### src/rtl/uart_case_pkg.sv
// -----------------------------------------------------------------------------
// uart_case_pkg
// Shared definitions for the uart case-converter stream stage:
//   - case mode encodings
//   - output FSM state encoding
//   - ASCII letter range constants and the upper/lower case offset
//   - case_convert(): combinational byte conversion for a given mode
// -----------------------------------------------------------------------------
package uart_case_pkg;

    typedef enum logic [1:0] {
        MODE_PASS   = 2'b00,
        MODE_UPPER  = 2'b01,
        MODE_LOWER  = 2'b10,
        MODE_TOGGLE = 2'b11
    } mode_e;

    typedef enum logic [2:0] {
        ST_IDLE      = 3'd0,
        ST_LOAD      = 3'd1,
        ST_START     = 3'd2,
        ST_WAIT_BUSY = 3'd3,
        ST_WAIT_DONE = 3'd4
    } state_e;

    localparam logic [7:0] ASCII_UC_FIRST = 8'h41;
    localparam logic [7:0] ASCII_UC_LAST  = 8'h5A;
    localparam logic [7:0] ASCII_LC_FIRST = 8'h61;
    localparam logic [7:0] ASCII_LC_LAST  = 8'h7A;
    localparam logic [7:0] CASE_OFFSET    = 8'h20;

    // Only the two ASCII letter ranges are ever modified; every other code,
    // including 0x80..0xFF, is returned unchanged in all modes.
    function automatic logic [7:0] case_convert(input logic [7:0] b,
                                                input logic [1:0] m);
        logic       w_is_uc;
        logic       w_is_lc;
        logic [7:0] w_res;
        w_is_uc = (b >= ASCII_UC_FIRST) && (b <= ASCII_UC_LAST);
        w_is_lc = (b >= ASCII_LC_FIRST) && (b <= ASCII_LC_LAST);
        w_res   = b;
        case (m)
            MODE_PASS: begin
                w_res = b;
            end
            MODE_UPPER: begin
                if (w_is_lc) w_res = b - CASE_OFFSET;
                else         w_res = b;
            end
            MODE_LOWER: begin
                if (w_is_uc) w_res = b + CASE_OFFSET;
                else         w_res = b;
            end
            MODE_TOGGLE: begin
                if (w_is_uc)      w_res = b + CASE_OFFSET;
                else if (w_is_lc) w_res = b - CASE_OFFSET;
                else              w_res = b;
            end
            default: begin
                w_res = b;
            end
        endcase
        return w_res;
    endfunction

endpackage

### src/rtl/uart_case_stream_byte_fifo.sv
// -----------------------------------------------------------------------------
// byte_fifo
// Synchronous FIFO with read/write pointers wrapping at DEPTH (power of two)
// and a registered occupancy level. Reusable by other uart-side blocks.
// Ports:
//   i_clk, i_rst   clock, asynchronous active-high reset
//   i_push, i_wdata  write request and data (ignored when full without pop)
//   i_pop          read request (ignored when empty); o_rdata is head entry
//   i_flush        synchronous clear, priority over push and pop
//   o_level, o_full, o_empty  registered occupancy and flags
// -----------------------------------------------------------------------------
module byte_fifo #(
    parameter int DEPTH = 16,
    parameter int WIDTH = 8,
    parameter int LVL_W = $clog2(DEPTH) + 1
) (
    input  logic             i_clk,
    input  logic             i_rst,
    input  logic             i_push,
    input  logic [WIDTH-1:0] i_wdata,
    input  logic             i_pop,
    input  logic             i_flush,
    output logic [WIDTH-1:0] o_rdata,
    output logic [LVL_W-1:0] o_level,
    output logic             o_full,
    output logic             o_empty
);

    localparam int AW = $clog2(DEPTH);

    logic [WIDTH-1:0] r_mem [DEPTH];
    logic [AW-1:0]    r_wr_ptr;
    logic [AW-1:0]    r_rd_ptr;
    logic [LVL_W-1:0] r_level;
    logic             r_full;
    logic             r_empty;
    logic [LVL_W-1:0] w_level_nxt;
    logic             w_do_push;
    logic             w_do_pop;

    // A push into a full FIFO is legal when the head leaves in the same cycle.
    assign w_do_pop  = i_pop && !i_flush && !r_empty;
    assign w_do_push = i_push && !i_flush && (!r_full || w_do_pop);

    // Next occupancy; flush wins over any push/pop activity.
    always_comb begin
        w_level_nxt = r_level;
        if (i_flush) begin
            w_level_nxt = '0;
        end else if (w_do_push && !w_do_pop) begin
            w_level_nxt = r_level + LVL_W'(1);
        end else if (!w_do_push && w_do_pop) begin
            w_level_nxt = r_level - LVL_W'(1);
        end else begin
            w_level_nxt = r_level;
        end
    end

    // Pointers, level and flags; flags come from the next level so they are registered.
    always_ff @(posedge i_clk or posedge i_rst) begin
        if (i_rst) begin
            r_wr_ptr <= '0;
            r_rd_ptr <= '0;
            r_level  <= '0;
            r_full   <= 1'b0;
            r_empty  <= 1'b1;
        end else begin
            if (i_flush) begin
                r_wr_ptr <= '0;
                r_rd_ptr <= '0;
            end else begin
                if (w_do_push) r_wr_ptr <= r_wr_ptr + AW'(1);
                if (w_do_pop)  r_rd_ptr <= r_rd_ptr + AW'(1);
            end
            r_level <= w_level_nxt;
            r_full  <= (w_level_nxt == LVL_W'(DEPTH));
            r_empty <= (w_level_nxt == '0);
        end
    end

    // Storage array; contents need no reset because the level gates reads.
    always_ff @(posedge i_clk) begin
        if (w_do_push) r_mem[r_wr_ptr] <= i_wdata;
    end

    assign o_rdata = r_mem[r_rd_ptr];
    assign o_level = r_level;
    assign o_full  = r_full;
    assign o_empty = r_empty;

endmodule

### src/rtl/uart_case_stream.sv
// -----------------------------------------------------------------------------
// uart_case_stream
// Byte-stream stage between uart_rx and uart_tx: converts each received byte
// with the run-time case mode, queues it in a byte_fifo and feeds uart_tx
// through an IDLE/LOAD/START/WAIT_BUSY/WAIT_DONE handshake FSM.
// Ports:
//   clk, rst              clock, asynchronous active-high reset
//   mode                  00 pass, 01 upper, 10 lower, 11 toggle
//   flush                 synchronous FIFO clear pulse
//   rx_valid, rx_data     received byte strobe and data
//   tx_ready              uart_tx idle indication
//   tx_start, tx_data     one-cycle start pulse and held byte to uart_tx
//   fifo_level/full/empty FIFO occupancy
//   overflow_cnt          saturating count of bytes dropped on a full FIFO
//   byte_cnt              saturating count of bytes handed to uart_tx
// -----------------------------------------------------------------------------
module uart_case_stream
    import uart_case_pkg::*;
#(
    parameter int DEPTH = 16,
    parameter int CNT_W = 16,
    parameter int LVL_W = $clog2(DEPTH) + 1
) (
    input  logic             clk,
    input  logic             rst,
    input  logic [1:0]       mode,
    input  logic             flush,
    input  logic             rx_valid,
    input  logic [7:0]       rx_data,
    input  logic             tx_ready,
    output logic             tx_start,
    output logic [7:0]       tx_data,
    output logic [LVL_W-1:0] fifo_level,
    output logic             fifo_full,
    output logic             fifo_empty,
    output logic [CNT_W-1:0] overflow_cnt,
    output logic [CNT_W-1:0] byte_cnt
);

    state_e           r_state;
    state_e           w_state_nxt;
    logic             r_tx_start;
    logic [7:0]       r_tx_data;
    logic [CNT_W-1:0] r_overflow_cnt;
    logic [CNT_W-1:0] r_byte_cnt;
    logic [7:0]       w_conv;
    logic [7:0]       w_fifo_rdata;
    logic [LVL_W-1:0] w_level;
    logic             w_full;
    logic             w_empty;
    logic             w_pop;
    logic             w_push;
    logic             w_drop;

    // Mode is sampled together with the byte, so queued bytes never change.
    assign w_conv = case_convert(rx_data, mode);

    // Full FIFO still accepts a byte when the FSM pops in the same cycle.
    assign w_push = rx_valid && !flush && (!w_full || w_pop);
    assign w_drop = rx_valid && !flush && w_full && !w_pop;

    byte_fifo #(
        .DEPTH (DEPTH),
        .WIDTH (8),
        .LVL_W (LVL_W)
    ) u_fifo (
        .i_clk   (clk),
        .i_rst   (rst),
        .i_push  (w_push),
        .i_wdata (w_conv),
        .i_pop   (w_pop),
        .i_flush (flush),
        .o_rdata (w_fifo_rdata),
        .o_level (w_level),
        .o_full  (w_full),
        .o_empty (w_empty)
    );

    // Output FSM next-state and pop decode.
    always_comb begin
        w_state_nxt = r_state;
        w_pop       = 1'b0;
        case (r_state)
            ST_IDLE: begin
                if (!w_empty && tx_ready && !flush) w_state_nxt = ST_LOAD;
                else                                w_state_nxt = ST_IDLE;
            end
            ST_LOAD: begin
                // A flush arriving here clears the head before it is loaded,
                // so nothing is sent.
                if (flush) begin
                    w_state_nxt = ST_IDLE;
                end else begin
                    w_state_nxt = ST_START;
                    w_pop       = 1'b1;
                end
            end
            ST_START: begin
                w_state_nxt = ST_WAIT_BUSY;
            end
            ST_WAIT_BUSY: begin
                if (!tx_ready) w_state_nxt = ST_WAIT_DONE;
                else           w_state_nxt = ST_WAIT_BUSY;
            end
            ST_WAIT_DONE: begin
                if (tx_ready) w_state_nxt = ST_IDLE;
                else          w_state_nxt = ST_WAIT_DONE;
            end
            default: begin
                w_state_nxt = ST_IDLE;
            end
        endcase
    end

    // FSM state register.
    always_ff @(posedge clk or posedge rst) begin
        if (rst) r_state <= ST_IDLE;
        else     r_state <= w_state_nxt;
    end

    // Registered tx interface: start pulse is high exactly while in START.
    always_ff @(posedge clk or posedge rst) begin
        if (rst) begin
            r_tx_start <= 1'b0;
            r_tx_data  <= 8'h00;
        end else begin
            r_tx_start <= (w_state_nxt == ST_START);
            if (w_pop) r_tx_data <= w_fifo_rdata;
        end
    end

    // Saturating statistics counters.
    always_ff @(posedge clk or posedge rst) begin
        if (rst) begin
            r_overflow_cnt <= '0;
            r_byte_cnt     <= '0;
        end else begin
            if (w_drop && (r_overflow_cnt != {CNT_W{1'b1}}))
                r_overflow_cnt <= r_overflow_cnt + CNT_W'(1);
            if ((r_state == ST_START) && (r_byte_cnt != {CNT_W{1'b1}}))
                r_byte_cnt <= r_byte_cnt + CNT_W'(1);
        end
    end

    assign tx_start     = r_tx_start;
    assign tx_data      = r_tx_data;
    assign fifo_level   = w_level;
    assign fifo_full    = w_full;
    assign fifo_empty   = w_empty;
    assign overflow_cnt = r_overflow_cnt;
    assign byte_cnt     = r_byte_cnt;

endmodule

### config.mk
export PLATFORM = ihp-sg13g2
export DESIGN_NAME = uart_case_stream
export DESIGN_NICKNAME = d
export VERILOG_FILES = /design/src/rtl/uart_case_pkg.sv /design/src/rtl/uart_case_stream_byte_fifo.sv /design/src/rtl/uart_case_stream.sv
export SDC_FILE = /design/constraint.sdc
export NUM_CORES = 1
export LEC_CHECK = 0
export BUFFER_PORTS_ARGS = -buffer_cell sg13g2_buf_2
export CAP_MARGIN = 40
export CORE_UTILIZATION = 54
export DETAILED_ROUTE_END_ITERATION = 8
export GPL_ROUTABILITY_DRIVEN = 0
export GPL_TIMING_DRIVEN = 0
export PLACE_DENSITY_LB_ADDON = 0.12
export SLEW_MARGIN = 20
export SYNTH_ARGS = -nofsm -noshare
export SYNTH_HDL_FRONTEND = slang
export SYNTH_HIERARCHICAL = 1
export SYNTH_SLANG_ARGS = --single-unit
### constraint.sdc
create_clock -name clk -period 1.6 [get_ports clk]
set_input_delay 0.16 -clock clk [delete_from_list [all_inputs] [get_ports clk]]
set_output_delay 0.16 -clock clk [all_outputs]
set_load 0.05 [all_outputs]
==> impl_metrics.env, run 1 <==
export IMPL_place_inst=897
export IMPL_worst_hold_path_type="in2reg"
export IMPL_ys_seq_area_frac=0.559
export IMPL_cp_end_kind="flip-flop"
export IMPL_violations="fanout limit, setup timing"
export IMPL_relSlewSlack=0.800
export IMPL_yosysTopAreaCellShare=0.559
export IMPL_arrival_ns=1.91
export IMPL_tritoncts="built"
export IMPL_ys_ff_latch=187
export IMPL_final_layout_size_suffix_gt1_frac=0.197
export IMPL_clock_sinks=187
export IMPL_finalPower_mw=12.8
export IMPL_rsz0062_at_grt="true"
export IMPL_overflow=0
export IMPL_initial_core_util=0.555
export IMPL_hold_violations=0
export IMPL_port_buffers=62
export IMPL_setup_viol=52
export IMPL_nWellTaps=0
export IMPL_cts_buffer_depth=3
export IMPL_die_area_sq_mm=0.0438
export IMPL_grt_max_degree=17
export IMPL_die_y_microns=209
export IMPL_via_per_inst=6.31
export IMPL_wire_per_inst_microns=32.1
export IMPL_num_vias=6122
export IMPL_hpwl_microns=21700
export IMPL_metal2_length_microns=16800
export IMPL_synth_ff_type="dfrbpq_1"
export IMPL_setup_ws_ns=-0.0574
export IMPL_cp_max_fo=8
export IMPL_core_area_sq_mm=0.0296
export IMPL_avgSynthCellArea_sq_um=24.4
export IMPL_antenna_left=0
export IMPL_antennaDiodeCount=0
export IMPL_insertion_delay_ns=0.38
export IMPL_critical_path_class="reg2reg"
export IMPL_die_x_microns=209
export IMPL_stdcell_count=970
export IMPL_period_share=1.04
export IMPL_synth_common_cells="187 x dfrbpq_1, 148 x mux2_1, 40 x mux4_1, 28 x nor2_1, 24 x buf_1"
export IMPL_worst_ir_drop_vdd_uv=5830
export IMPL_finalSetupTns_ns=-1.20
export IMPL_yosysMostFrequentCell="dfrbpq_1"
export IMPL_dr_wl_metal3_microns=13300
export IMPL_synthCells=671
export IMPL_grt_pass1_vias=6221
export IMPL_yosysUniqueCellTypes=39
export IMPL_cp_start_kind="flip-flop"
export IMPL_p_per_area_mw_per_mm2=633
export IMPL_synth_area_leaders="dfrbpq_1 56%, mux2_1 16%, mux4_1 9.3%"
export IMPL_wl_metal4_microns=965
export IMPL_tightestPinTransition_ns=0.502
export IMPL_syn_to_final_growth_pct=23.2
export IMPL_finClkSkew_ns=0.00961
export IMPL_hold_slack_ns=0.0396
export IMPL_antenna_found_initial=0
export IMPL_fmax_mhz=603
export IMPL_critPathRequiredTime_ns=1.85
export IMPL_track_usage=0.0937
export IMPL_cts_buffers=49
export IMPL_placedInstanceArea_sq_mm=0.0182
export IMPL_synth_area_leader_cell="dfrbpq_1"
export IMPL_power_leakage_nw=742
export IMPL_fin_area_sq_mm=0.0202
export IMPL_cts_root_buf="buf_8"
export IMPL_status="finished with violations"
export IMPL_clk_pin_slew_ns=0.03
export IMPL_fin_nets=982
export IMPL_drc=0
export IMPL_dr_pass1_iters=4
export IMPL_num_rows=45
export IMPL_maxSlewViolCount=0
export IMPL_fin_crit_ns=1.66
export IMPL_syn_area_sq_mm=0.0164
export IMPL_grt_first_pass_wirelength_microns=46600
export IMPL_htree_levels=5
export IMPL_max_cap_violations=0
export IMPL_wl_microns=31100
export IMPL_fillCellCount=1255
export IMPL_yosys_warnings=4
export IMPL_io_pins=63
export IMPL_drt_initial_drc_count=304
export IMPL_drv_fanout=1
[repair_timing]
action,CTS,global route
pin swaps,8,8
endpoints found under the setup margin,148,139
setup buffers,15,7
hold endpoints to repair,2,0
resized for setup,57,13
gates cloned,0,0
hold buffers,1,0
[logic make-up after synthesis]
| group | synth area share |
|---|---|
| other cells | 0.000443 |
| compound gates | 0.0251 |
| mux | 0.258 |
| xor+xnor | 0.0204 |
| simple gates | 0.0931 |
| buf+inv | 0.0444 |
| flops | 0.559 |
[layer usage]
layer | share of wire | up-vias | track usage
Metal1 | - | 3077 | -
Metal2 | 0.54 | 2891 | 0.242
Metal3 | 0.43 | 154 | 0.143
Metal4 | 0.031 | 0 | 0.000401
Metal5 | 0 | - | 0
[power breakdown]
part / total [mW] / switching [mW] / internal (mW)
clock: 4.46 / 1.48 / 2.98
combinational: 1.29 / 0.741 / 0.548
sequential: 7.04 / 0.185 / 6.85
[flip-flops by register name (all words and copies together) (netlist names), 3 cells and up]
register	cells
byte_cnt	16
u_fifo/r_wr_ptr	4
tx_data	8
overflow_cnt	16
u_fifo/o_level	5
r_state	3
u_fifo/r_mem	128
u_fifo/r_rd_ptr	4
[critical path, cell delays in order (launching register included)]
cell      delay (ns)
dfrbpq_2        0.20
inv_4           0.03
nor4_2          0.11
buf_4           0.14
buf_16          0.07
inv_8           0.02
a21oi_2         0.10
inv_4           0.04
a21oi_2         0.08
nand3b_1        0.11
buf_4           0.12
buf_8           0.08
nor3_2          0.11
buf_8           0.14
mux2_1          0.17
[final timing paths]
kind / cells past startpoint / to / slack (ns) / start
max reg2reg: 14 / u_fifo/r_mem[2][6]$_DFFE_PP_ / -0.06 / r_state[0]$_DFF_PP0_
min in group asynchronous: 3 / u_fifo/r_wr_ptr[3]$_DFFE_PP0P_ / 0.26 / rst
min: 3 / u_fifo/o_full$_DFF_PP0_ / 0.04 / flush
max: 14 / u_fifo/r_mem[2][6]$_DFFE_PP_ / -0.06 / r_state[0]$_DFF_PP0_
max in group asynchronous: 5 / overflow_cnt[4]$_DFFE_PP0P_ / 0.67 / rst
min reg2reg: 1 / byte_cnt[10]$_DFFE_PP0P_ / 0.29 / byte_cnt[10]$_DFFE_PP0P_
[area by class of cell]
class	instances	area, sq um	share of cell area
buffer	56	786	0.0389
clock buffer	49	1500	0.0744
clock inverter	5	27.2	0.00135
inverter	17	116	0.00575
multi-input combinational	407	6550	0.324
sequential	187	9170	0.454
tie	128	929	0.0460
timing repair buffer	121	1120	0.0557
[through the flow]
stage / util / setup slack (ns)
finish: 0.684 / -0.0574
global route: 0.684 / -0.174
CTS: 0.681 / -0.131
detailed placement: 0.615 / -0.681
global placement: 0.606 / -0.199
floorplan: - / 0.00407
[placed cells by master (no fill, tap or decap), types with 6 or more instances in the layout]
cell / netlist / routed
nor2_2: 0 / 8
buf_2: 17 / 76
tiehi: 1 / 128
inv_1: 17 / 19
nand4_1: 13 / 13
xor2_1: 11 / 11
mux2_1: 148 / 148
nor3_1: 11 / 10
buf_4: 13 / 9
nand3_1: 18 / 18
buf_1: 24 / 67
nand2b_1: 8 / 8
nand3b_1: 6 / 6
mux4_1: 40 / 40
buf_16: 0 / 17
buf_8: 5 / 56
o21ai_1: 12 / 12
xnor2_1: 12 / 12
dfrbpq_1: 187 / 184
a21oi_1: 14 / 13
and2_1: 12 / 12
nor2_1: 28 / 20
nand2_1: 20 / 20
Power figures use the tool's default switching activity.
==> inputs of run 2 (changes only) <==
--- a/config.mk
+++ b/config.mk
@@ -7,11 +7,12 @@
 export LEC_CHECK = 0
 export BUFFER_PORTS_ARGS = -buffer_cell sg13g2_buf_2
 export CAP_MARGIN = 40
-export CORE_UTILIZATION = 54
+export CORE_MARGIN = 17
+export CORE_UTILIZATION = 40
 export DETAILED_ROUTE_END_ITERATION = 8
 export GPL_ROUTABILITY_DRIVEN = 0
 export GPL_TIMING_DRIVEN = 0
-export PLACE_DENSITY_LB_ADDON = 0.12
+export PLACE_DENSITY_LB_ADDON = 0.08
 export SLEW_MARGIN = 20
 export SYNTH_ARGS = -nofsm -noshare
 export SYNTH_HDL_FRONTEND = slang
==> impl_metrics.env, run 2 (synthesis gave the netlist of run 1 again) <==
export IMPL_power_leakage_nw=1410
export IMPL_r2r_cells=14
export IMPL_via_per_inst=6.07
export IMPL_critical_path_class="reg2reg"
export IMPL_maxSlewViolCount=0
export IMPL_finClkSkew_ns=0.0117
export IMPL_top_register="u_fifo/r_mem"
export IMPL_drc=0
export IMPL_critPathMaxStageDelay_ns=0.20
export IMPL_violations="fanout limit"
export IMPL_die_y_microns=236
export IMPL_io_pins=63
export IMPL_finalPower_mw=12.7
export IMPL_syn_to_final_growth_pct=23.0
export IMPL_path_common_cell="inv_4"
export IMPL_multi_input_area_sq_mm=0.00656
export IMPL_htree_levels=5
export IMPL_overflow=0
export IMPL_wl_microns=31800
export IMPL_wl_metal4_microns=690
export IMPL_pre_cts_slack_ns=-0.704
export IMPL_final_layout_size_suffix_gt1_frac=0.197
export IMPL_setup_viol=0
export IMPL_arrival_ns=1.85
export IMPL_grt_pass1_vias=6225
export IMPL_fin_nets=977
export IMPL_crit_buf_inv=7
export IMPL_dr_wl_metal3_microns=13900
export IMPL_final_cell_mix="184 x dfrbpq_1, 148 x mux2_1, 128 x tiehi, 74 x buf_2, 63 x buf_1"
export IMPL_track_usage=0.0756
export IMPL_cp_max_fo=4
export IMPL_antenna_left=0
export IMPL_core_area_sq_mm=0.0405
export IMPL_clk_pin_slew_ns=0.03
export IMPL_antennaDiodeCount=0
export IMPL_relSlewSlack=0.801
export IMPL_path_depth=14
export IMPL_worstHoldStart="flush"
export IMPL_grt_max_degree=17
export IMPL_worst_hold_path_type="in2reg"
export IMPL_layout_commonest_cell="dfrbpq_1"
export IMPL_cp_top_family="buffers and inverters"
export IMPL_largest_register_ffs=128
export IMPL_max_cap_violations=0
export IMPL_grt_first_pass_wirelength_microns=47300
export IMPL_tritoncts="built"
export IMPL_cp_end_kind="flip-flop"
export IMPL_rsz0062_at_grt="true"
export IMPL_cts_buffer_depth=3
export IMPL_hpwl_microns=22400
export IMPL_cts_buffers=49
export IMPL_crit_path_top_delay_cell="a221oi_1"
export IMPL_critPathRequiredTime_ns=1.86
export IMPL_antenna_found_initial=0
export IMPL_num_rows=53
export IMPL_setup_ws_ns=0.00498
export IMPL_fmax_mhz=627
export IMPL_clock_sinks=187
export IMPL_dr_pass1_iters=4
export IMPL_hold_violations=0
export IMPL_cp_cell_sequence="inv_4 > nor4_2 > buf_4 > buf_16 > inv_4 > a21oi_2 > buf_2 > buf_8 > buf_1 > nor2_2 > a21o_1 > a221oi_1 > nor3_2 > or2_1"
export IMPL_wire_per_inst_microns=32.9
export IMPL_place_inst=897
export IMPL_fin_crit_ns=1.60
export IMPL_p_per_area_mw_per_mm2=632
export IMPL_cp_start_kind="flip-flop"
export IMPL_register_area_sq_mm=0.00917
export IMPL_port_buffers=62
export IMPL_startpoint="r_state[0]$_DFF_PP0_"
export IMPL_insertion_delay_ns=0.38
export IMPL_whs_path_depth=3
export IMPL_period_share=0.997
export IMPL_status="finished with violations"
export IMPL_hold_slack_ns=0.0402
export IMPL_die_x_microns=236
export IMPL_num_vias=5858
export IMPL_drv_fanout=1
export IMPL_fillCellCount=2205
export IMPL_worst_ir_drop_vdd_uv=18400
export IMPL_drt_initial_drc_count=310
export IMPL_tightestPinTransition_ns=0.499
export IMPL_stdcell_count=965
export IMPL_fin_area_sq_mm=0.0202
export IMPL_die_area_sq_mm=0.0559
export IMPL_initial_core_util=0.405
export IMPL_metal2_length_microns=17100
export IMPL_nWellTaps=0
export IMPL_placedInstanceArea_sq_mm=0.0182
export IMPL_cts_root_buf="buf_8"
export IMPL_r2r_start="r_state[0]$_DFF_PP0_"
## run 2: changes by cell type in the layout (fill, tap and decap cells not counted), sizes merged
cell	delta
buf	-5
## run 2: final cells by class
| type | count | area share |
|---|---|---|
| Inverter | 17 | 0.00540 |
| Sequential cell | 187 | 0.455 |
| Buffer | 56 | 0.0385 |
| Tie cell | 128 | 0.0461 |
| Timing Repair Buffer | 116 | 0.0542 |
| Clock inverter | 5 | 0.00135 |
| Multi-Input combinational cell | 407 | 0.325 |
| Clock buffer | 49 | 0.0746 |
## run 2: worst min-delay path: stages
cell and delay (ns):
buf_2 0.10, buf_8 0.09, nor3_1 0.03
## run 2: routing by layer
layer   GRT usage  share of wire
Metal2      0.189           0.54
Metal3      0.119           0.44
Metal4    0.00109          0.022
Metal5          0              0
## run 2: report_power, final
| group | internal [mW] | switching, mW |
|---|---|---|
| Clock | 2.98 | 1.47 |
| Combinational | 0.542 | 0.728 |
| Sequential | 6.85 | 0.174 |
| Total | 10.4 | 2.37 |
## run 2: per-stage QoR
stage                util  TNS (ns)
global placement    0.442    -28.06
global route        0.498     -1.35
CTS                 0.496     -2.28
floorplan               -         0
finish              0.498         0
detailed placement  0.449    -90.08
## run 2: path summary, 6_finish.rpt
kind	endpoint	slack, ns
min in group asynchronous	tx_data[7]$_DFFE_PP0P_	0.21
hold reg to reg	byte_cnt[10]$_DFFE_PP0P_	0.29
hold / removal	u_fifo/o_full$_DFF_PP0_	0.04
setup reg to reg	u_fifo/o_empty$_DFF_PP1_	0.005
max in group asynchronous	overflow_cnt[1]$_DFFE_PP0P_	0.60
setup / recovery	u_fifo/o_empty$_DFF_PP1_	0.005
## run 2: timing repair
action | in CTS | in global routing
endpoints found under the hold margin | 2 | 0
setup endpoints to repair | 148 | 134
pin swaps | 12 | 4
gates resized for setup | 51 | 15
hold buffers | 1 | 0
setup buffers | 13 | 6
==> inputs of run 3 (changes only) <==
--- a/config.mk
+++ b/config.mk
@@ -5,14 +5,14 @@
 export SDC_FILE = /design/constraint.sdc
 export NUM_CORES = 1
 export LEC_CHECK = 0
+export ABC_CLOCK_PERIOD_IN_PS = 1600
 export BUFFER_PORTS_ARGS = -buffer_cell sg13g2_buf_2
 export CAP_MARGIN = 40
 export CORE_MARGIN = 17
 export CORE_UTILIZATION = 40
 export DETAILED_ROUTE_END_ITERATION = 8
 export GPL_ROUTABILITY_DRIVEN = 0
-export GPL_TIMING_DRIVEN = 0
-export PLACE_DENSITY_LB_ADDON = 0.08
+export PLACE_DENSITY = 0.67
 export SLEW_MARGIN = 20
 export SYNTH_ARGS = -nofsm -noshare
 export SYNTH_HDL_FRONTEND = slang
==> impl_metrics.env, run 3 (synthesis gave the netlist of run 1 again) <==
export IMPL_drc=0
export IMPL_nWellTaps=0
export IMPL_die_x_microns=236
export IMPL_place_inst=885
export IMPL_finalSetupTns_ns=0
export IMPL_wl_microns=28300
export IMPL_period_share=0.998
export IMPL_fmax_mhz=626
export IMPL_track_usage=0.0671
export IMPL_syn_to_final_growth_pct=21.5
export IMPL_hold_violations=0
export IMPL_grt_first_pass_wirelength_microns=43100
export IMPL_antenna_found_initial=0
export IMPL_overflow=0
export IMPL_r2r_start="r_state[0]$_DFF_PP0_"
export IMPL_drv_fanout=1
export IMPL_cts_buffer_depth=3
export IMPL_worstHoldStart="rx_data[2]"
export IMPL_violations="fanout limit"
export IMPL_arrival_ns=1.85
export IMPL_initial_core_util=0.405
export IMPL_hold_slack_ns=0.0239
export IMPL_finClkSkew_ns=0.00437
export IMPL_insertion_delay_ns=0.37
export IMPL_power_frac_clock=0.349
export IMPL_io_pins=63
export IMPL_power_leakage_nw=1420
export IMPL_critical_path_class="reg2reg"
export IMPL_antenna_left=0
export IMPL_dr_pass1_iters=4
export IMPL_register_area_sq_mm=0.00916
export IMPL_largest_register_ffs=128
export IMPL_placedInstanceArea_sq_mm=0.0181
export IMPL_hold_end="u_fifo/r_mem[1][2]$_DFFE_PP_"
export IMPL_wire_per_inst_microns=29.7
export IMPL_r2r_cells=12
export IMPL_p_comb_frac=0.098
export IMPL_cp_cell_sequence="inv_4 > nor4_2 > inv_2 > a21oi_2 > inv_2 > a21oi_2 > buf_1 > nand3_1 > buf_4 > nor2_1 > buf_4 > mux2_1"
export IMPL_rsz0062_at_grt="true"
export IMPL_top_register="u_fifo/r_mem"
export IMPL_fin_nets=964
export IMPL_r2r_end="u_fifo/r_mem[13][4]$_DFFE_PP_"
export IMPL_core_area_sq_mm=0.0405
export IMPL_antennaDiodeCount=0
export IMPL_cp_end_kind="flip-flop"
export IMPL_critPathMaxStageDelay_ns=0.21
export IMPL_multi_input_area_sq_mm=0.00653
export IMPL_whs_path_depth=2
export IMPL_drt_initial_drc_count=197
export IMPL_final_cell_mix="186 x dfrbpq_1, 148 x mux2_1, 128 x tiehi, 74 x buf_2, 56 x buf_1"
export IMPL_clk_pin_slew_ns=0.03
export IMPL_via_per_inst=6.04
export IMPL_seqPwrFrac=0.553
export IMPL_critPathRequiredTime_ns=1.85
export IMPL_htree_levels=5
export IMPL_relSlewSlack=0.844
export IMPL_worst_ir_drop_vdd_uv=10600
export IMPL_fin_crit_ns=1.60
export IMPL_fillCellCount=2174
export IMPL_final_layout_size_suffix_gt1_frac=0.184
export IMPL_setup_viol=0
export IMPL_tritoncts="built"
export IMPL_p_per_area_mw_per_mm2=638
export IMPL_die_y_microns=236
export IMPL_status="finished with violations"
export IMPL_fin_area_sq_mm=0.0199
export IMPL_grt_pass1_vias=6143
export IMPL_internal_power_mw=10.3
export IMPL_clock_sinks=187
export IMPL_num_rows=53
export IMPL_layout_commonest_cell="dfrbpq_1"
export IMPL_r2r_slack_ns=0.004
export IMPL_grt_max_degree=17
export IMPL_tightestPinTransition_ns=0.391
export IMPL_p_sw_frac=0.186
export IMPL_crit_path_top_delay_cell="nor4_2"
export IMPL_stdcell_count=952
export IMPL_hpwl_microns=20100
export IMPL_cp_start_kind="flip-flop"
export IMPL_port_buffers=62
export IMPL_worst_hold_path_type="in2reg"
export IMPL_cp_max_fo=8
export IMPL_switchingPower_mw=2.36
export IMPL_max_cap_violations=0
export IMPL_cts_root_buf="buf_8"
export IMPL_die_area_sq_mm=0.0559
export IMPL_maxSlewViolCount=0
export IMPL_cts_buffers=49
export IMPL_num_vias=5752
run 3: routing by layer:
metal	GRT usage	wire, microns	up-vias
Metal5	0	0	-
Metal1	-	-	3056
Metal3	0.118	13400	57
Metal4	0	267	0
Metal2	0.154	14700	2639
run 3: final cells by class:
class                      count  area share
sequential                   187       0.460
clock inverter                 5     0.00137
multi-input combinational    407       0.328
clock buffer                  49      0.0755
tie                          128      0.0466
timing repair buffer         159      0.0836
inverter                      17     0.00510
run 3: critical path, delay by kind of cell (launching register included):
family / cells / cell delay [ns]
buf+inv: 6 / 0.51
simple gates: 3 / 0.43
mux: 1 / 0.17
compound gates: 2 / 0.17
flops: 1 / 0.20
run 3: how the worst max path moves through the flow:
stage / endpoint / start / slack, ns
floorplan: u_fifo/r_mem[0][0]$_DFFE_PP_ / r_state[2]$_DFF_PP0_ / 0.004
CTS: u_fifo/r_mem[6][3]$_DFFE_PP_ / r_state[0]$_DFF_PP0_ / 0.01
finish: u_fifo/r_mem[13][4]$_DFFE_PP_ / r_state[0]$_DFF_PP0_ / 0.004
global route: u_fifo/r_mem[0][2]$_DFFE_PP_ / r_state[0]$_DFF_PP0_ / -0.09
global placement: u_fifo/r_mem[6][2]$_DFFE_PP_ / r_state[0]$_DFF_PP0_ / 0.04
detailed placement: u_fifo/r_mem[6][3]$_DFFE_PP_ / r_state[0]$_DFF_PP0_ / 0.02
run 3: stage by stage:
| stage | setup slack (ns) | power [mW] | utilization |
|---|---|---|---|
| 6_report | 0.00353 | 12.7 | 0.492 |
| 5_1_grt | -0.0879 | 13.1 | 0.492 |
| 4_1_cts | 0.0107 | 12.7 | 0.486 |
| 3_5_place_dp | 0.0196 | 8.29 | 0.447 |
| 3_3_place_gp | 0.0390 | 8.27 | 0.447 |
| 2_1_floorplan | 0.00407 | 7.93 | - |
run 3: power groups by stage:
stage,Combinational [mW],Sequential [mW],Clock [mW]
6_report,1.25,7.03,4.44
5_1_grt,1.34,7.06,4.68
4_1_cts,1.22,7.03,4.48
3_5_place_dp,1.20,7.09,0
3_3_place_gp,1.19,7.08,0
2_1_floorplan,0.594,7.33,0
run 3: repair_timing:
action / 4_1_cts / 5_1_grt
setup buffers: 0 / 11
hold buffers: 2 / 0
setup endpoints to repair: 0 / 132
hold endpoints to repair: 4 / 0
resized for setup: 0 / 32
